**src/rtl/cpu6502_alu_sequencer.sv**
```systemverilog
// Multi-cycle sequencer for 6502 group-1 (cc=01) instructions.
// It owns the accumulator and the N/V/Z/C flags, fetches zero-page operands and drives an external combinational ALU.
module cpu6502_alu_sequencer #(
  parameter logic [7:0] ACC_RESET = 8'h00
) (
  input  logic       i_clk,
  input  logic       i_reset,
  input  logic       i_op_valid,
  output logic       o_op_ready,
  input  logic [7:0] i_opcode,
  input  logic [7:0] i_operand,
  output logic       o_mem_req,
  output logic       o_mem_we,
  output logic [7:0] o_mem_addr,
  output logic [7:0] o_mem_wdata,
  input  logic [7:0] i_mem_rdata,
  input  logic       i_mem_ack,
  output logic [7:0] o_alu_operand1,
  output logic [7:0] o_alu_operand2,
  output logic       o_alu_carry_in,
  output logic [4:0] o_alu_operation,
  input  logic [7:0] i_alu_result,
  input  logic       i_alu_carry_out,
  output logic [7:0] o_acc,
  output logic       o_flag_n,
  output logic       o_flag_v,
  output logic       o_flag_z,
  output logic       o_flag_c,
  output logic       o_done,
  output logic       o_illegal
);

  typedef enum logic [2:0] {
    IDLE,
    READ,
    EXEC,
    WRITE,
    WPOST,
    DONE
  } state_t;

  localparam logic [2:0] AAA_ADC = 3'b011;
  localparam logic [2:0] AAA_STA = 3'b100;
  localparam logic [2:0] AAA_CMP = 3'b110;
  localparam logic [2:0] AAA_SBC = 3'b111;
  localparam logic [4:0] OP_ADD  = 5'b01101;

  state_t     r_state;
  state_t     w_nextState;
  logic [2:0] r_aaa;
  logic [1:0] r_cc;
  logic [7:0] r_operand;
  logic [7:0] r_mem;
  logic       r_illegal;
  logic [7:0] r_acc;
  logic       r_flagN;
  logic       r_flagV;
  logic       r_flagZ;
  logic       r_flagC;

  logic       w_inIllegal;
  logic       w_inImmediate;
  logic       w_inStore;
  logic       w_accept;
  logic       w_isAdc;
  logic       w_isSbc;
  logic       w_isCmp;
  logic [7:0] w_op1;
  logic [7:0] w_op2;
  logic       w_cin;
  logic [4:0] w_operation;

  assign w_inIllegal   = (i_opcode[1:0] != 2'b01) || (i_opcode == 8'h89);
  assign w_inImmediate = (i_opcode[4:2] == 3'b010);
  assign w_inStore     = (i_opcode[7:5] == AAA_STA);
  assign w_accept      = (r_state == IDLE) && i_op_valid;

  assign w_isAdc = (r_aaa == AAA_ADC);
  assign w_isSbc = (r_aaa == AAA_SBC);
  assign w_isCmp = (r_aaa == AAA_CMP);

  always_ff @(posedge i_clk) begin
    if (i_reset) begin
      r_state <= IDLE;
    end else begin
      r_state <= w_nextState;
    end
  end

  always_comb begin
    w_nextState = r_state;
    o_op_ready  = 1'b0;
    o_mem_req   = 1'b0;
    o_mem_we    = 1'b0;
    o_done      = 1'b0;
    o_illegal   = 1'b0;
    case (r_state)
      IDLE: begin
        o_op_ready = 1'b1;
        if (i_op_valid) begin
          if (w_inIllegal) begin
            w_nextState = DONE;
          end else if (w_inImmediate) begin
            w_nextState = EXEC;
          end else if (w_inStore) begin
            w_nextState = WRITE;
          end else begin
            w_nextState = READ;
          end
        end
      end
      READ: begin
        o_mem_req = 1'b1;
        if (i_mem_ack) begin
          w_nextState = EXEC;
        end
      end
      EXEC: begin
        w_nextState = DONE;
      end
      WRITE: begin
        o_mem_req = 1'b1;
        o_mem_we  = 1'b1;
        if (i_mem_ack) begin
          w_nextState = WPOST;
        end
      end
      // A settle cycle after the write ack gives stores the same latency as reads.
      WPOST: begin
        w_nextState = DONE;
      end
      DONE: begin
        o_done      = 1'b1;
        o_illegal   = r_illegal;
        w_nextState = IDLE;
      end
      default: begin
        w_nextState = IDLE;
      end
    endcase
  end

  // Subtract-style ops reuse the adder with the inverted operand.
  always_comb begin
    w_op1       = 8'h00;
    w_op2       = 8'h00;
    w_cin       = 1'b0;
    w_operation = 5'b00000;
    if (r_state == EXEC) begin
      w_op1 = r_acc;
      w_op2 = (w_isSbc || w_isCmp) ? ~r_mem : r_mem;
      w_cin = w_isCmp ? 1'b1 : r_flagC;
      if (w_isAdc || w_isSbc || w_isCmp) begin
        w_operation = OP_ADD;
      end else begin
        w_operation = {r_aaa, r_cc};
      end
    end
  end

  always_ff @(posedge i_clk) begin
    if (i_reset) begin
      r_aaa     <= 3'b000;
      r_cc      <= 2'b00;
      r_operand <= 8'h00;
      r_mem     <= 8'h00;
      r_illegal <= 1'b0;
    end else if (w_accept) begin
      r_aaa     <= i_opcode[7:5];
      r_cc      <= i_opcode[1:0];
      r_operand <= i_operand;
      r_mem     <= i_operand;
      r_illegal <= w_inIllegal;
    end else if ((r_state == READ) && i_mem_ack) begin
      r_mem <= i_mem_rdata;
    end
  end

  always_ff @(posedge i_clk) begin
    if (i_reset) begin
      r_acc   <= ACC_RESET;
      r_flagN <= 1'b0;
      r_flagV <= 1'b0;
      r_flagZ <= 1'b0;
      r_flagC <= 1'b0;
    end else if (r_state == EXEC) begin
      if (!w_isCmp) begin
        r_acc <= i_alu_result;
      end
      r_flagN <= i_alu_result[7];
      r_flagZ <= (i_alu_result == 8'h00);
      if (w_isAdc || w_isSbc || w_isCmp) begin
        r_flagC <= i_alu_carry_out;
      end
      if (w_isAdc || w_isSbc) begin
        r_flagV <= (w_op1[7] == w_op2[7]) && (i_alu_result[7] != w_op1[7]);
      end
    end
  end

  assign o_mem_addr      = r_operand;
  assign o_mem_wdata     = r_acc;
  assign o_alu_operand1  = w_op1;
  assign o_alu_operand2  = w_op2;
  assign o_alu_carry_in  = w_cin;
  assign o_alu_operation = w_operation;
  assign o_acc           = r_acc;
  assign o_flag_n        = r_flagN;
  assign o_flag_v        = r_flagV;
  assign o_flag_z        = r_flagZ;
  assign o_flag_c        = r_flagC;

endmodule

```
**config.mk**
```make
export PLATFORM = asap7
export DESIGN_NAME = cpu6502_alu_sequencer
export DESIGN_NICKNAME = d
export VERILOG_FILES = /design/src/rtl/cpu6502_alu_sequencer.sv
export SDC_FILE = /design/constraint.sdc
export NUM_CORES = 1
export LEC_CHECK = 0
export ABC_AREA = 1
export BUFFER_PORTS_ARGS = -buffer_cell BUFx2_ASAP7_75t_R
export CORE_ASPECT_RATIO = 0.9
export CORE_MARGIN = 2
export CORE_UTILIZATION = 45
export CORNER = WC
export CTS_BUF_LIST = BUFx4_ASAP7_75t_R BUFx8_ASAP7_75t_R BUFx16f_ASAP7_75t_R
export DETAILED_ROUTE_END_ITERATION = 7
export PLACE_DENSITY = 0.7
export SYNTH_ARGS = -nofsm -noshare
export SYNTH_HDL_FRONTEND = slang
export SYNTH_SLANG_ARGS = --single-unit
```
**constraint.sdc**
```tcl
# times in ps, capacitances in fF
create_clock -name i_clk -period 400 [get_ports i_clk]
set_input_delay 40 -clock i_clk [delete_from_list [all_inputs] [get_ports i_clk]]
set_output_delay 40 -clock i_clk [all_outputs]
set_load 5 [all_outputs]
```
**asap7_excerpts/config.mk**
```make
# Excerpt of asap7/config.mk
# A value set with ?= is a default, which the design's own settings replace.
export DONT_USE_CELLS          = *x1p*_ASAP7* *xp*_ASAP7*
export DONT_USE_CELLS          += SDF* ICG*
export PLACE_DENSITY ?= 0.60
export MIN_ROUTING_LAYER       ?= M2
export MIN_CLK_ROUTING_LAYER   ?= M4
export MAX_ROUTING_LAYER       ?= M7
```
**asap7_excerpts/tech.lef**
```lef
# Excerpt of asap7/lef/asap7_tech_1x_201209.lef
LAYER M2
  TYPE ROUTING ;
  DIRECTION HORIZONTAL ;
  WIDTH 0.018 ;
  PITCH 0.045 0.036 ;
END M2
LAYER M3
  TYPE ROUTING ;
  DIRECTION VERTICAL ;
  PITCH 0.036 ;
  WIDTH 0.018 ;
END M3
LAYER M4
  TYPE ROUTING ;
  DIRECTION HORIZONTAL ;
  PITCH 0.048 ;
  WIDTH 0.024 ;
END M4
LAYER M5
  TYPE ROUTING ;
  DIRECTION VERTICAL ;
  PITCH 0.048 ;
  WIDTH 0.024 ;
END M5
LAYER M6
  TYPE ROUTING ;
  DIRECTION HORIZONTAL ;
  PITCH 0.064 ;
  WIDTH 0.032 ;
END M6
LAYER M7
  TYPE ROUTING ;
  DIRECTION VERTICAL ;
  PITCH 0.064 ;
  WIDTH 0.032 ;
  TYPE ROUTING ;
  DIRECTION VERTICAL ;
END M7
# Excerpt of asap7/lef/asap7sc7p5t_28_R_1x_220121a.lef
SITE asap7sc7p5t
  CLASS CORE ;
  SIZE 0.054 BY 0.270 ;
END asap7sc7p5t
```
**asap7_excerpts/setRC.tcl**
```tcl
# Excerpt of asap7/setRC.tcl
# Resistance in kohm and capacitance in fF, per um of wire. Final timing uses extracted values instead.
set_layer_rc -layer M2 -resistance 4.62311E-02 -capacitance 1.84542E-01
set_layer_rc -layer M3 -resistance 3.63251E-02 -capacitance 1.53955E-01
set_layer_rc -layer M4 -resistance 2.03083E-02 -capacitance 1.89434E-01
set_layer_rc -layer M5 -resistance 1.93005E-02 -capacitance 1.71593E-01
set_layer_rc -layer M6 -resistance 1.18619E-02 -capacitance 1.76146E-01
set_layer_rc -layer M7 -resistance 1.25311E-02 -capacitance 1.47030E-01
set_wire_rc -signal -resistance 3.23151E-02 -capacitance 1.73323E-01
set_wire_rc -clock -resistance 5.13971E-02 -capacitance 1.44549E-01
```
**asap7_excerpts/cells.lib**
```liberty
/* Excerpt of the cell library that the flow read, with its values unchanged. Cells: for some kinds
   of gate, the type with the most total area after synthesis of run 1. It also covers part of the
   worst setup path after layout of run 1. Some of that path's arcs have their delay table, in full.
   Of an arc's conditions, only those that set its delay on the path are kept. The other tables are
   samples, cut to their first index points. All files have the units and conditions of the first.
   Everything else is left out. */
/* asap7/lib/NLDM/asap7sc7p5t_AO_RVT_SS_nldm_211120.lib.gz */
library (asap7sc7p5t_AO_RVT_SS_nldm_211120) {
  delay_model : table_lookup;
  capacitive_load_unit (1,ff);
  leakage_power_unit : "1pW";
  time_unit : "1ps";
  voltage_unit : "1V";
  nom_temperature : 100;
  nom_voltage : 0.63;
  operating_conditions (PVT_0P63V_100C) {
    process : 1;
    temperature : 100;
    voltage : 0.63;
  }
  lu_table_template (delay_template_7x7_x1) {
    variable_1 : input_net_transition;
    variable_2 : total_output_net_capacitance;
  }
  cell (AO21x1_ASAP7_75t_R) {
    area : 0.08748;
    pin (Y) {
      direction : output;
      function : "(A1 * A2) + (B)";
      timing () {
        related_pin : "B";
        timing_sense : positive_unate;
        timing_type : combinational;
        when : "(!A1 * A2)";
        cell_fall (delay_template_7x7_x1) {
          index_1 ("5, 10, 20, 40, 80, 160, 320");
          index_2 ("0.72, 1.44, 2.88, 5.76, 11.52, 23.04, 46.08");
          values ( \
            "31.2939, 35.9284, 43.8623, 58.3496, 86.4216, 142.189, 253.517", \
            "32.5565, 37.1781, 45.1118, 59.6041, 87.6796, 143.442, 254.774", \
            "34.9007, 39.5338, 47.4676, 61.9615, 90.0488, 145.816, 257.153", \
            "39.6074, 44.2429, 52.202, 66.7101, 94.7986, 150.574, 261.908", \
            "46.4002, 51.3717, 59.6695, 74.382, 102.516, 158.295, 269.628", \
            "56.1711, 61.4026, 69.9784, 84.9869, 113.421, 169.265, 280.581", \
            "69.7435, 75.4813, 84.6152, 100.108, 128.731, 184.926, 296.471" \
          );
        }
      }
    }
    pin (A1) {
      direction : input;
      capacitance : 0.514506;
    }
    pin (A2) {
      direction : input;
      capacitance : 0.528252;
    }
    pin (B) {
      direction : input;
      capacitance : 0.529141;
    }
  }
}
/* asap7/lib/NLDM/asap7sc7p5t_INVBUF_RVT_SS_nldm_220122.lib.gz */
library (asap7sc7p5t_INVBUF_RVT_SS_nldm_211120) {
  lu_table_template (delay_template_7x7_x1) {
    variable_1 : input_net_transition;
    variable_2 : total_output_net_capacitance;
  }
  cell (INVx1_ASAP7_75t_R) {
    area : 0.04374;
    leakage_power () {
      value : 707.158;
    }
    pin (Y) {
      direction : output;
      function : "!A";
      timing () {
        related_pin : "A";
        timing_sense : negative_unate;
        timing_type : combinational;
        cell_rise (delay_template_7x7_x1) {
          index_1 ("5, 10, 20, 40, 80, 160, 320");
          index_2 ("0.72, 1.44, 2.88, 5.76, 11.52, 23.04, 46.08");
          values ( \
            "9.93603, 14.6233, 23.8787, 42.3144, 79.1168, 152.711, 299.817", \
            "11.7055, 16.4251, 25.6911, 44.1006, 80.8881, 154.471, 301.598", \
            "15.21, 20.0288, 29.3156, 47.7034, 84.4857, 158.116, 305.027", \
            "20.1677, 26.8262, 36.9058, 55.3468, 92.0173, 165.379, 312.396", \
            "26.7299, 36.0015, 49.924, 70.5385, 107.323, 180.453, 327.172", \
            "35.0102, 47.861, 67.3146, 96.2208, 137.845, 211.234, 357.597", \
            "45.5214, 63.2034, 89.6068, 130.32, 188.379, 272.288, 419.513" \
          );
        }
      }
    }
    pin (A) {
      direction : input;
      capacitance : 0.578766;
    }
  }
}
/* asap7/lib/NLDM/asap7sc7p5t_OA_RVT_SS_nldm_211120.lib.gz */
library (asap7sc7p5t_OA_RVT_SS_nldm_211120) {
  cell (OAI21x1_ASAP7_75t_R) {
    area : 0.11664;
    leakage_power () {
      value : 1909.21;
    }
    pin (Y) {
      direction : output;
      function : "(!A1 * !A2) + (!B)";
    }
    pin (A1) {
      direction : input;
      capacitance : 1.02824;
    }
    pin (A2) {
      direction : input;
      capacitance : 0.874367;
    }
    pin (B) {
      direction : input;
      capacitance : 1.16756;
    }
  }
}
/* asap7/lib/NLDM/asap7sc7p5t_SEQ_RVT_SS_nldm_220123.lib */
library (asap7sc7p5t_SEQ_RVT_SS_nldm_220123) {
  power_lut_template (passive_power_template_7x1) {
    variable_1 : input_transition_time;
  }
  cell (DFFHQNx1_ASAP7_75t_R) {
    area : 0.2916;
    leakage_power () {
      value : 3148.24;
    }
    pin (QN) {
      direction : output;
      function : "IQN";
    }
    pin (CLK) {
      direction : input;
      capacitance : 0.446638;
      internal_power () {
        when : "(!D * !QN)";
        fall_power (passive_power_template_7x1) {
          index_1 ("5, 10, 20");
          values ( \
            "0.451302, 0.449199, 0.445102" \
          );
        }
      }
    }
    pin (D) {
      direction : input;
      capacitance : 0.524726;
    }
    ff (IQN,IQNN) {
      clocked_on : "CLK";
      next_state : "!D";
    }
  }
}
/* asap7/lib/NLDM/asap7sc7p5t_SIMPLE_RVT_SS_nldm_211120.lib.gz */
library (asap7sc7p5t_SIMPLE_RVT_SS_nldm_211120) {
  lu_table_template (delay_template_7x7_x1) {
    variable_1 : input_net_transition;
    variable_2 : total_output_net_capacitance;
  }
  cell (AND2x2_ASAP7_75t_R) {
    area : 0.08748;
    pin (Y) {
      direction : output;
      function : "(A * B)";
      timing () {
        related_pin : "A";
        timing_sense : positive_unate;
        timing_type : combinational;
        cell_fall (delay_template_7x7_x1) {
          index_1 ("5, 10, 20, 40, 80, 160, 320");
          index_2 ("1.44, 2.88, 5.76, 11.52, 23.04, 46.08, 92.16");
          values ( \
            "29.7527, 34.4868, 42.5076, 57.0719, 85.2622, 141.189, 252.828", \
            "31.3607, 36.1011, 44.1189, 58.6922, 86.8876, 142.822, 254.451", \
            "34.9035, 39.6551, 47.6741, 62.2518, 90.4581, 146.419, 258.05", \
            "42.3114, 47.0452, 55.0957, 69.66, 97.8873, 153.835, 265.47", \
            "54.4402, 59.4088, 67.629, 82.23, 110.448, 166.352, 277.993", \
            "70.7507, 76.2048, 84.874, 99.809, 128.063, 183.918, 295.538", \
            "92.7815, 98.9218, 108.398, 123.932, 152.463, 208.434, 320.044" \
          );
        }
      }
    }
    pin (A) {
      direction : input;
      capacitance : 0.447496;
    }
    pin (B) {
      direction : input;
      capacitance : 0.490388;
    }
  }
  cell (NAND2x1_ASAP7_75t_R) {
    area : 0.08748;
    leakage_power () {
      value : 1019.9;
    }
    pin (Y) {
      direction : output;
      function : "(!A) + (!B)";
    }
    pin (A) {
      direction : input;
      capacitance : 0.924899;
    }
    pin (B) {
      direction : input;
      capacitance : 0.924444;
    }
  }
  cell (NOR2x2_ASAP7_75t_R) {
    area : 0.1458;
    leakage_power () {
      value : 2705.06;
    }
    pin (Y) {
      direction : output;
      function : "(!A * !B)";
    }
    pin (A) {
      direction : input;
      capacitance : 1.81013;
    }
    pin (B) {
      direction : input;
      capacitance : 1.92722;
    }
  }
}
```
Word-level counts from Yosys, hierarchy flattened
Index checks and enable logic that the tools add are counted.
Operators by class
  equality and inequality tests: 17
  multiplexer cells: 21
  bitwise gates (word level): 2
  reduce and logical (&&, ||, !) cells: 16
Operators with widths (number)
  $mux W8: 5
  $eq A3 B3 Y1 const B: 5
  $eq A3 B2 Y1 const B: 4
  $mux W3: 4
  $pmux W3 S4: 1
  $mux W5: 2
  $eq A8 B8 Y1 const B: 1
  $logic_not A8 Y1: 1
  $not A8 Y8: 1
  $mux W1: 7
  $ne A2 B2 Y1 const B: 3
  $reduce_and A2 Y1: 3
  $logic_or A1 B1 Y1: 4
  $mux W2: 2
  $reduce_or A2 Y1: 2
  $eq A3 B1 Y1 const B: 1
  $logic_and A1 B1 Y1: 3
  $logic_not A3 Y1: 1
  $reduce_and A3 Y1: 1
  $ne A2 B1 Y1 const B: 1
  $reduce_bool A2 Y1: 1
  $eq A1 B1 Y1: 1
  $ne A1 B1 Y1: 1
  $not A1 Y1: 1
Word-level totals
  register bits after elaboration: 37
  input port bits: 37
  word-level logic and storage cells: 67

Depth between registers and ports, before layout
Gate-level depths: netlist of run 1.
  depth in word-level cells: 6
  depth in mapped cells: 8
  depth with buffers taken out: 7

Least setup slack after synthesis of run 1
OpenSTA, ideal clock, no wires.
  kind: flip-flop to output port
  start: register r_state[1]
  end: output o_alu_operand2[0]
  arrival: 324.9 ps
  path slack: 35.1 ps
  stages on the path, launching flop included: 7
  cell sequence: DFFHQNx1 BUFx12f INVx2 NAND3x2 INVx2 BUFx2 AND3x1
On the way
  longest elaborated chain between the ends: 2
RTL lines
  start: declaration: line 48  | state_t r_state;
  start signal: assignment: line 86  | r_state <= w_nextState;
  $eq A3 B2 Y1: line 149  | if (r_state == EXEC) begin
  $mux W8: line 149
  end: declaration: line 19  | output logic [7:0] o_alu_operand2,
No other way between the ends.

Worst setup path in the final report of run 1
  start: register r_aaa[1]
  end: output o_alu_operation[0]
On the way
  longest elaborated chain between the ends: 5
  elaborated cells between the ends (all ways): 7
RTL lines
  start: declaration: line 50  | logic [2:0] r_aaa;
  start signal: assignment: line 169  | r_aaa <= i_opcode[7:5];
  $eq A3 B2 Y1 / $eq A3 B3 Y1 (equally long branches): line 78, 79
  $logic_or A1 B1 Y1: line 153  | if (w_isAdc || w_isSbc || w_isCmp) begin
  $logic_or A1 B1 Y1 (*): line 153
  $mux W5 (*): line 153
  $mux W5 (*): line 149
  end: declaration: line 21  | output logic [4:0] o_alu_operation,
Mark *: on every way between the ends. The rest lies on a longest branch, timed or not.

Use of the excerpt's cells after synthesis of run 1
Cells by type
  DFFHQNx1: number 37, area 10.789 µm²
  OAI21x1: number 38, area 4.432 µm²
  NOR2x2: number 19, area 2.770 µm²
  INVx1: number 56, area 2.449 µm²
  NAND2x1: number 20, area 1.750 µm²
  AND2x2: number 18, area 1.575 µm²
  AO21x1: number 15, area 1.312 µm²
  types not in the excerpt (20): number 119, area 12.845 µm²
  all cells: number 322, area 37.923 µm²

Worst setup path after layout of run 1, arc by arc
Extracted parasitics: loads include the wires, and delays are computed at the effective capacitance, not at the whole load.
Launch
  kind: flip-flop to output port
  launch clock arrival: 77.8 ps
Arcs
  DFFHQNx1: timing arc CLK to QN, edge in and out rise to rise, wire delay to the input 0.0 ps, input slew 32.3 ps, fanout 4, load capacitance 3.52 fF, arc delay 103.1 ps, arrival at the output 181.0 ps
  NOR2x1: timing arc B to Y, edge in and out rise to fall, wire delay to the input 0.6 ps, input slew 68.8 ps, fanout 3, load capacitance 2.64 fF, arc delay 41.0 ps, arrival at the output 222.5 ps
  INVx1: timing arc A to Y, edge in and out fall to rise, wire delay to the input 0.3 ps, input slew 43.3 ps, fanout 1, load capacitance 0.96 fF, arc delay 23.0 ps, arrival at the output 245.8 ps
  NAND2x1: timing arc A to Y, edge in and out rise to fall, wire delay to the input 0.1 ps, input slew 26.4 ps, fanout 2, load capacitance 1.14 fF, arc delay 17.9 ps, arrival at the output 263.8 ps
  AND2x2: timing arc A to Y, edge in and out fall to fall, wire delay to the input 0.1 ps, input slew 18.6 ps, fanout 2, load capacitance 1.28 fF, arc delay 33.8 ps, arrival at the output 297.7 ps
  AO21x1: timing arc B to Y, edge in and out fall to fall, wire delay to the input 0.1 ps, input slew 14.5 ps, fanout 1, load capacitance 0.88 fF, arc delay 34.6 ps, arrival at the output 332.4 ps
  BUFx3: timing arc A to Y, edge in and out fall to fall, wire delay to the input 0.1 ps, input slew 16.7 ps, fanout 1, load capacitance 5.25 fF, arc delay 36.6 ps, arrival at the output 369.1 ps
End of the path
  arrival: 369.7 ps
  data required time: 360.0 ps
  path slack: -9.7 ps

==> results.cfg, run 1 <==
[power_and_ir_drop]
leakage_nw = 662
switching_power_mw = 0.281
pwr-share-seq_pct = 26.1
power_frac_clock_pct = 9.1
p_int_mw = 0.321
power_density_nw_per_um2 = 12400
switching_share_pct = 46.6
pwr-share-comb_pct = 64.8
peakVddDrop_uv = 3780
finalPower_mw = 0.603

[critical_path]
worstPathRequired_ps = 360
crit_path_start_kind = flop
startpoint = r_aaa[1]$_SDFFE_PP0P_
worstReg2RegStart = r_state[1]$_SDFFE_PP0P_
crit_path_end_kind = output pin
crit_type = reg -> out
cp.arrival_ps = 370
crit_path_max_fanout = 4
cpPeakStageDelay_ps = 103
cpMaxStageDelayCell = DFFHQNx1
worstPathCellList = NOR2x1 > INVx1 > NAND2x1 > AND2x2 > AO21x1 > BUFx3

[final_layout]
fillers = 455
fin_nets = 475
multiInputGateArea_um2 = 21.6
drive_gt1_share_pct = 48.4
seq_area_um2 = 10.8
syn_to_final_growth_pct = 28.3
insertedDiodeCount = 0
stdcell_count = 500

[global_route]
grt_pass1_vias = 2631
grt_max_degree = 22
grt_usage_pct = 5.78
grt_pass1_wl_um = 1320
grt_overflow = 0

[floorplan]
die_x_um = 13.7
coreArea_um2 = 80.5
start_util_pct = 47.1
die_y_um = 12.7
die_area_um2 = 174
ios = 92
std_cell_rows = 31

[synthesis]
synth_area_leaders = DFFHQNx1 28%, OAI21x1 12%, NOR2x2 7.3%
ys_top_cells_by_count = 56 x INVx1, 38 x OAI21x1, 37 x DFFHQNx1
syn_nets = 359
ys_ff_latch = 37
yosys_warnings = 1
yosysMostFrequentCell = INVx1
async_flop_share_pct = 0
synth_top_cell_area_share_pct = 28.5
synthesis.area_um2 = 37.9
synth-seq-area-share_pct = 28.5
netlist_instances = 322
synth_top_flop_cell = DFFHQNx1
yosys.area.top_type = DFFHQNx1
yosys.cell_types.count = 27
avgSynthCellArea_um2 = 0.118

[outcome]
outcome = complete, but fails checks
violations = setup timing

[placement]
gp_congestion = 0.545
portBuffers = 91
hpwlAfterDp_um = 688
detailedPlace.worstSlack_ps = 28.9
placedCellCount = 467

[clocking]
cts_tree = done
clkTransAtPathRegs_ps = 32
cts-root-buf = BUFx4
htree_levels = 2
numCtsBuffers = 5
cts_buffer_depth = 2
cts.sinks = 37
worstSkewPairLatency_ps = 79

[timing]
final-setup-viol-count = 5
fin_crit_sh_pct = 102
hold_viol_final = 0
finClkSkew_ps = 4.57
max_slew_margin_pct = 56.7
slew_violations = 0
tightestPinTransition_ps = 139
max_freq_mhz = 2440
grt_setup_unrepaired = yes
setup_ws_ps = -9.67
timing.final.crit_period_ps = 410

[route]
top_layer_used = M5
detailroute.wirelength.m3_um = 348
drt_iter0_markers = 50
vias_per_cell = 5.62
vias = 2811
finalWirelength_um = 836
m2Wirelength_um = 345
routedWlPerCell_um = 1.67
dr.pass1.iters = 4
ant_nets = 0
drc_errors = 0
wl_m4_um = 95

[run]
drv_cap = 0

[min_path]
hold_start = i_alu_result[7]
holdCritPathClass = in -> reg
-- power groups by stage --
stage | combinational [mW] | sequential [mW] | clock [mW]
6_report | 0.391 | 0.157 | 0.0552
5_1_grt | 0.410 | 0.159 | 0.0582
4_1_cts | 0.382 | 0.157 | 0.0559
3_5_place_dp | 0.358 | 0.165 | 0
3_3_place_gp | 0.355 | 0.164 | 0
2_1_floorplan | 0.320 | 0.160 | 0
-- worst max-delay path: cells and delay by family (launching register included) --
family          cells  cell delay [ps]
compound gates      1               35
flops               1              103
simple gates        3               93
buf+inv             2               60
-- layout make-up --
cell class                 instances  area share [%]
multi-input combinational        197            44.3
inverter                          64            6.53
timing repair buffer             133            21.6
clock buffer                       7            1.62
tap                               62            3.72
sequential                        37            22.2
-- final timing paths --
check	to	slack, ps	cells after the start
worst max register to register	r_mem[2]$_SDFFE_PP0P_	34	8
worst max-delay path	o_alu_operation[0]	-10	6
worst min register to register	r_cc[0]$_SDFFE_PP0P_	88	1
worst min-delay path	o_acc[7]$_SDFFE_PP0P_	7	3
-- cells by family (layout without fill, tap and decap cells) --
logic type / after synthesis / after routing / synth area share, %
AO/OA/AOI/OAI: 83 / 83 / 23.7
AND/OR/NAND/NOR: 114 / 114 / 33.1
buffers and inverters: 88 / 204 / 14.7
flip-flops: 37 / 37 / 28.5
-- timing repair --
item / CTS / global route
hold buffers: 10 / 0
hold endpoints to repair: 10 / 0
setup buffers: 9 / 7
pin swaps: 5 / 4
gates resized for setup: 33 / 6
setup endpoints to repair: 25 / 24
-- metal layers --
| layer | vias to the layer above | track usage, % |
|---|---|---|
| M7 | - | 0 |
| M6 | 0 | 0 |
| M5 | 0 | 2.05 |
| M4 | 51 | 3.33 |
| M3 | 148 | 9.80 |
| M2 | 1397 | 13.4 |
| M1 | 1215 | - |
-- state kept, by name, summed over array words and instances, names as in the netlist --
name and count:
o_flag_n 1, r_mem 8, o_flag_z 1, r_state 3, o_flag_c 1, r_cc 2, o_flag_v 1, r_illegal 1
r_aaa 3, o_mem_addr 8, o_acc 8
-- layout by cell type, fill, tap and decap left out, types with 16 or more instances in the layout --
cell	n
NOR2x2	19
NAND2x1	20
OAI21x1	38
NOR2x1	31
OA21x2	16
BUFx2	104
BUFx3	22
INVx1	51
AND2x2	18
DFFHQNx1	37
-- stage by stage --
stage               TNS [ps]  instance area, um^2  util (%)  hold slack (ps)
floorplan                  0                 37.9         -             46.9
global placement           0                 45.1      56.1             76.3
detailed placement         0                 45.1      56.1             75.2
CTS                    -12.9                 48.0      59.7             6.03
global route            -265                 48.7      60.5             7.11
finish                 -14.8                 48.7      60.5             7.07
(Power assumes the default switching activity.)
==> inputs of run 2 (changes only) <==
--- a/config.mk
+++ b/config.mk
@@ -5,7 +5,7 @@
 export SDC_FILE = /design/constraint.sdc
 export NUM_CORES = 1
 export LEC_CHECK = 0
-export ABC_AREA = 1
+export ABC_AREA = 0
 export BUFFER_PORTS_ARGS = -buffer_cell BUFx2_ASAP7_75t_R
 export CORE_ASPECT_RATIO = 0.9
 export CORE_MARGIN = 2
@@ -13,7 +13,7 @@
 export CORNER = WC
 export CTS_BUF_LIST = BUFx4_ASAP7_75t_R BUFx8_ASAP7_75t_R BUFx16f_ASAP7_75t_R
 export DETAILED_ROUTE_END_ITERATION = 7
-export PLACE_DENSITY = 0.7
+export PLACE_DENSITY = 0.72
 export SYNTH_ARGS = -nofsm -noshare
 export SYNTH_HDL_FRONTEND = slang
 export SYNTH_SLANG_ARGS = --single-unit
==> run 2 against run 1 <==
Compared with the run above:
- the flow still finishes with violations (setup timing)
- core utilization down 0.96 points
- synthesized cell count down 14%
- synthesized area down 14%
- critical path depth down 1
- die area down 9.6%
- critical path type unchanged
- highest routed layer unchanged
==> results.cfg, run 2 <==
[global_route]
grt_pass1_vias = 2322
grt_pass1_wl_um = 1180
grt_max_degree = 24
grt_overflow = 0
grt_usage_pct = 5.80

[run]
drv_cap = 0

[timing]
max_slew_margin_pct = 66.5
timing.final.crit_period_ps = 406
grt_setup_unrepaired = yes
final-setup-viol-count = 6
max_freq_mhz = 2460
hold_viol_final = 0
whs_ps = 6.10
slew_violations = 0
tightestPinTransition_ps = 107
setup_ws_ps = -6.45
fin_tns_setup_ps = -27.3
finClkSkew_ps = 5.50
fin_crit_sh_pct = 102

[critical_path]
cp.arrival_ps = 366
crit_type = reg -> out
crit_path_end_kind = output pin
worstPathRequired_ps = 360
crit_path_start_kind = flop
crit_path_max_fanout = 5

[final_layout]
fillers = 394
syn_to_final_growth_pct = 26.8
final_cell_mix = 81 x BUFx2, 37 x DFFHQNx1, 31 x INVx1
layout_commonest_cell = BUFx2
final_core_util_pct = 59.5
seq_area_um2 = 10.8
insertedDiodeCount = 0
fin_nets = 390
drive_gt1_share_pct = 59.9
multiInputGateArea_um2 = 16.6
final_area_um2 = 41.5

[clocking]
clkTransAtPathRegs_ps = 37
worstSkewPairLatency_ps = 81
numCtsBuffers = 5
htree_levels = 2
cts_buffer_depth = 2
cts.sinks = 37
cts_tree = done
cts-root-buf = BUFx4

[power_and_ir_drop]
power_frac_clock_pct = 11.8
leakage_nw = 654
power_density_nw_per_um2 = 10200
p_int_mw = 0.256
peakVddDrop_uv = 3060
switching_power_mw = 0.166
finalPower_mw = 0.423
switching_share_pct = 39.3
pwr-share-comb_pct = 55.4
pwr-share-seq_pct = 32.9

[synthesis]
synthesis.area_um2 = 32.7
yosys_warnings = 1
synth_top_cell_area_share_pct = 32.9
yosys.area.top_type = DFFHQNx1
syn_nets = 315
async_flop_share_pct = 0
ys_ff_latch = 37
synth-seq-area-share_pct = 32.9
ys_top_cells_by_count = 37 x DFFHQNx1, 34 x BUFx2, 32 x INVx1
yosys.cell_types.count = 30
synth_top_flop_cell = DFFHQNx1
synth_area_leaders = DFFHQNx1 33%, OA211x2 10%, BUFx2 7.6%
avgSynthCellArea_um2 = 0.118
yosysMostFrequentCell = DFFHQNx1
netlist_instances = 278

[route]
drc_errors = 0
dr.pass1.iters = 3
routedWlPerCell_um = 1.91
finalWirelength_um = 786
ant_nets = 0
drt_iter0_markers = 37
vias_per_cell = 6.11
vias = 2516

[placement]
gp_congestion = 0.531
dpl_cell_area_um2 = 37.2
portBuffers = 91
hpwlAfterDp_um = 604

[outcome]
outcome = complete, but fails checks
violations = setup timing

[floorplan]
die_area_um2 = 157
std_cell_rows = 29
die_x_um = 13.0
ios = 92
coreArea_um2 = 69.8
start_util_pct = 46.9
die_y_um = 12.1

[min_path]
holdCritPathClass = in -> reg
-- run 2: cell count changes after synthesis, sizes merged, moves of 5 or more --
cell,previous run,this run
XNOR2,0,7
NAND3,6,0
OA211,0,29
OA21,16,9
OR3,0,5
AOI21,13,2
OAI21,38,2
NOR3,7,0
AND2,19,27
AND3,9,16
BUF,24,51
AO21,16,22
INV,64,35
NOR2,50,5
-- run 2: per-stage QoR --
stage	setup WS, ps	cells
2_1_floorplan	18.1	278
3_5_place_dp	28.7	385
6_report	-6.45	412
5_1_grt	-20.9	412
4_1_cts	-8.01	407
3_3_place_gp	33.6	385
-- run 2: cell families after synthesis --
kind of cell           after synthesis  share of synthesized area [%]
AND/OR/NAND/NOR                     80                           22.6
XOR/XNOR                             9                           4.45
flip-flops                          37                           32.9
AO/OA/AOI/OAI                       66                           21.1
buffers and inverters               86                           18.8
-- run 2: power groups by stage --
stage | clock network, mW | logic (mW) | registers (mW)
2_1_floorplan | 0 | 0.203 | 0.141
3_3_place_gp | 0 | 0.202 | 0.144
3_5_place_dp | 0 | 0.202 | 0.144
4_1_cts | 0.0503 | 0.225 | 0.139
5_1_grt | 0.0529 | 0.244 | 0.140
6_report | 0.0498 | 0.234 | 0.139
-- run 2: worst max-delay path, cell delays in order (launching register included) --
cell      delay (ps)
DFFHQNx1          92
BUFx3             38
OR3x1             54
BUFx3             41
AOI21x1           20
BUFx3             39
-- run 2: layer usage --
layer	wire length, um	global-route usage [%]	up-vias	share of wire (%)
M7	0	0	-	0
M6	0	0	0	0
M5	41	2.12	0	5.2
M4	109	3.63	48	14
M3	330	10.1	173	42
M2	304	12.7	1269	39
M1	-	-	1026	-
-- run 2: cell type report --
type                    instances  share of cell area (%)
well taps                      58                    4.07
inverters                      35                    3.86
repair buffers                117                    24.5
flip-flops and latches         37                    26.0
multi-input cells             157                    39.9
clock inverters                 3                   0.492
clock buffers                   5                    1.23
-- run 2: path summary, 6_finish.rpt --
kind / from / to / slack [ps] / depth (start not counted)
worst max-delay path: r_state[1]$_SDFFE_PP0P_ / o_alu_carry_in / -6 / 5
worst min-delay path: i_alu_result[4] / o_acc[4]$_SDFFE_PP0P_ / 6 / 2
worst max register to register: r_state[1]$_SDFFE_PP0P_ / r_mem[6]$_SDFFE_PP0P_ / 11 / 7
worst min register to register: o_flag_c$_SDFFE_PP0P_ / o_flag_c$_SDFFE_PP0P_ / 109 / 2
-- run 2: what timing repair did --
action	4_1_cts	5_1_grt
pin swaps	10	9
setup buffers	11	4
gates cloned	3	1
hold buffers	0	0
gates resized for setup	46	36
setup endpoints to repair	22	33
==> inputs of run 3 (changes only) <==
--- a/config.mk
+++ b/config.mk
@@ -9,11 +9,11 @@
 export BUFFER_PORTS_ARGS = -buffer_cell BUFx2_ASAP7_75t_R
 export CORE_ASPECT_RATIO = 0.9
 export CORE_MARGIN = 2
-export CORE_UTILIZATION = 45
+export CORE_UTILIZATION = 35
 export CORNER = WC
 export CTS_BUF_LIST = BUFx4_ASAP7_75t_R BUFx8_ASAP7_75t_R BUFx16f_ASAP7_75t_R
 export DETAILED_ROUTE_END_ITERATION = 7
-export PLACE_DENSITY = 0.72
+export PLACE_DENSITY = 0.58
 export SYNTH_ARGS = -nofsm -noshare
 export SYNTH_HDL_FRONTEND = slang
 export SYNTH_SLANG_ARGS = --single-unit
==> run 3 against run 2 <==
Compared with the run above:
- the run still ends with setup timing unresolved
- cell count grew 2.4%
- global-route usage shrank 0.64 points
- critical path depth is the same
- cell area grew 2.8%
- critical path type unchanged
- register-to-register slack lost 6 ps
- die area grew 19%
- via count shrank 1.9%
- sequential power is essentially flat
- fmax shrank 1.4%
==> results.cfg, run 3 (same netlist as run 2, synthesis figures left out) <==
[critical_path]
crit_type = reg -> out
cpPeakStageDelay_ps = 97
cpMaxStageDelayCell = DFFHQNx1
path_buf_inv = 3
crit_path_end_kind = output pin
crit_path_start_kind = flop
path_delay_family = buffers and inverters
startpoint = r_state[1]$_SDFFE_PP0P_
regToRegSetupSlack_ps = 5
worstPathRequired_ps = 360
worst_path_most_repeated_cell = BUFx3
cp.arrival_ps = 372
worstReg2RegStart = r_state[0]$_SDFFE_PP0P_
worstPathCellList = BUFx3 > OR3x1 > BUFx3 > AOI21x1 > BUFx3
crit_path_max_fanout = 5

[placement]
hpwlAfterDp_um = 628
placedCellCount = 392
dpl_cell_area_um2 = 37.4
gp_congestion = 0.535
portBuffers = 91

[route]
ant_nets = 0
drt_iter0_markers = 34
routedWlPerCell_um = 1.94
dr.pass1.iters = 2
finalWirelength_um = 820
detailroute.wirelength.m3_um = 351
m2Wirelength_um = 327
drc_errors = 0
vias_per_cell = 5.85
vias = 2467
wl_m4_um = 84

[timing]
tightestPinTransition_ps = 127
max_slew_margin_pct = 60.3
slew_violations = 0
fin_crit_sh_pct = 103
timing.final.crit_period_ps = 412
grt_setup_unrepaired = yes
finClkSkew_ps = 4.44
hold_viol_final = 0
setup_ws_ps = -12.4
final-setup-viol-count = 9
max_freq_mhz = 2420

[run]
drv_cap = 0

[power_and_ir_drop]
finalPower_mw = 0.452
pwr-share-comb_pct = 55.4
p_int_mw = 0.282
pwr-share-seq_pct = 30.9
switching_power_mw = 0.170
power_density_nw_per_um2 = 10600
switching_share_pct = 37.6
power_frac_clock_pct = 13.7
leakage_nw = 680
peakVddDrop_uv = 2810

[final_layout]
final_cell_mix = 83 x BUFx2, 37 x DFFHQNx1, 31 x INVx1
insertedDiodeCount = 0
stdcell_count = 422
multiInputGateArea_um2 = 16.7
seq_area_um2 = 10.8
fin_nets = 392
syn_to_final_growth_pct = 30.4
drive_gt1_share_pct = 59.8
fillers = 499
layout_commonest_cell = BUFx2
final_area_um2 = 42.7

[global_route]
grt_pass1_wl_um = 1240
use_m4_pct = 2.55
grt_pass1_vias = 2305
grt_overflow = 0
grt_usage_pct = 5.16
grt_max_degree = 25
gr-usage-m2_pct = 11.3
busiest_layer = M2
grt_use_m3_pct = 9.03

[clocking]
numCtsBuffers = 5
cts_buffer_depth = 2
worstSkewPairLatency_ps = 79
cts-root-buf = BUFx4
cts_hold_buf = 0
htree_levels = 2
cts_tree = done
cts.sinks = 37
clkTransAtPathRegs_ps = 35

[min_path]
hold_start = i_alu_result[2]
holdCritPathClass = in -> reg

[floorplan]
ios = 92
coreArea_um2 = 90.0
die_x_um = 14.2
die_area_um2 = 187
die_y_um = 13.2
start_util_pct = 36.4
std_cell_rows = 33

[outcome]
outcome = complete, but fails checks
violations = setup timing
## run 3: final timing paths
kind,end,cells past startpoint
worst min-delay path,o_acc[2]$_SDFFE_PP0P_,2
worst max register to register,r_state[0]$_SDFFE_PP0P_,7
worst min register to register,o_flag_c$_SDFFE_PP0P_,2
worst max-delay path,o_alu_carry_in,5
## run 3: layer usage
metal	up-vias	part of all wire [%]
M1	1029	-
M2	1229	40
M3	149	43
M4	60	10
M5	0	6.8
M6	0	0
M7	-	0
## run 3: layout make-up
type | instances | share of cell area (%)
multi-input cells | 157 | 39.0
clock inverters | 2 | 0.273
repair buffers | 119 | 25.2
inverters | 35 | 3.76
well taps | 66 | 4.51
clock buffers | 6 | 1.95
flip-flops and latches | 37 | 25.3
## run 3: timing repair
action | 4_1_cts | 5_1_grt
setup buffers | 12 | 7
pin swaps | 7 | 8
cloned | 2 | 1
resized for setup | 52 | 34
setup endpoints to repair | 23 | 25
## run 3: power groups by stage
stage	clock network, mW	logic, mW	registers, mW
after CTS	0.0624	0.229	0.140
after global placement	0	0.204	0.144
final	0.0619	0.251	0.140
after detailed placement	0	0.205	0.144
after floorplan	0	0.203	0.141
after global routing	0.0649	0.262	0.141
## run 3: per-stage QoR
step / hold WS, ps / setup WS [ps] / utilization [%] / setup TNS, ps
final: 8.82 / -12.4 / 47.5 / -62.1
after floorplan: 79.5 / 18.1 / - / 0
after detailed placement: 97.8 / 23.9 / 41.5 / 0
after global placement: 97.6 / 25.9 / 41.5 / 0
after global routing: 4.83 / -23.8 / 47.5 / -263
after CTS: 7.09 / -16.4 / 45.3 / -66.2
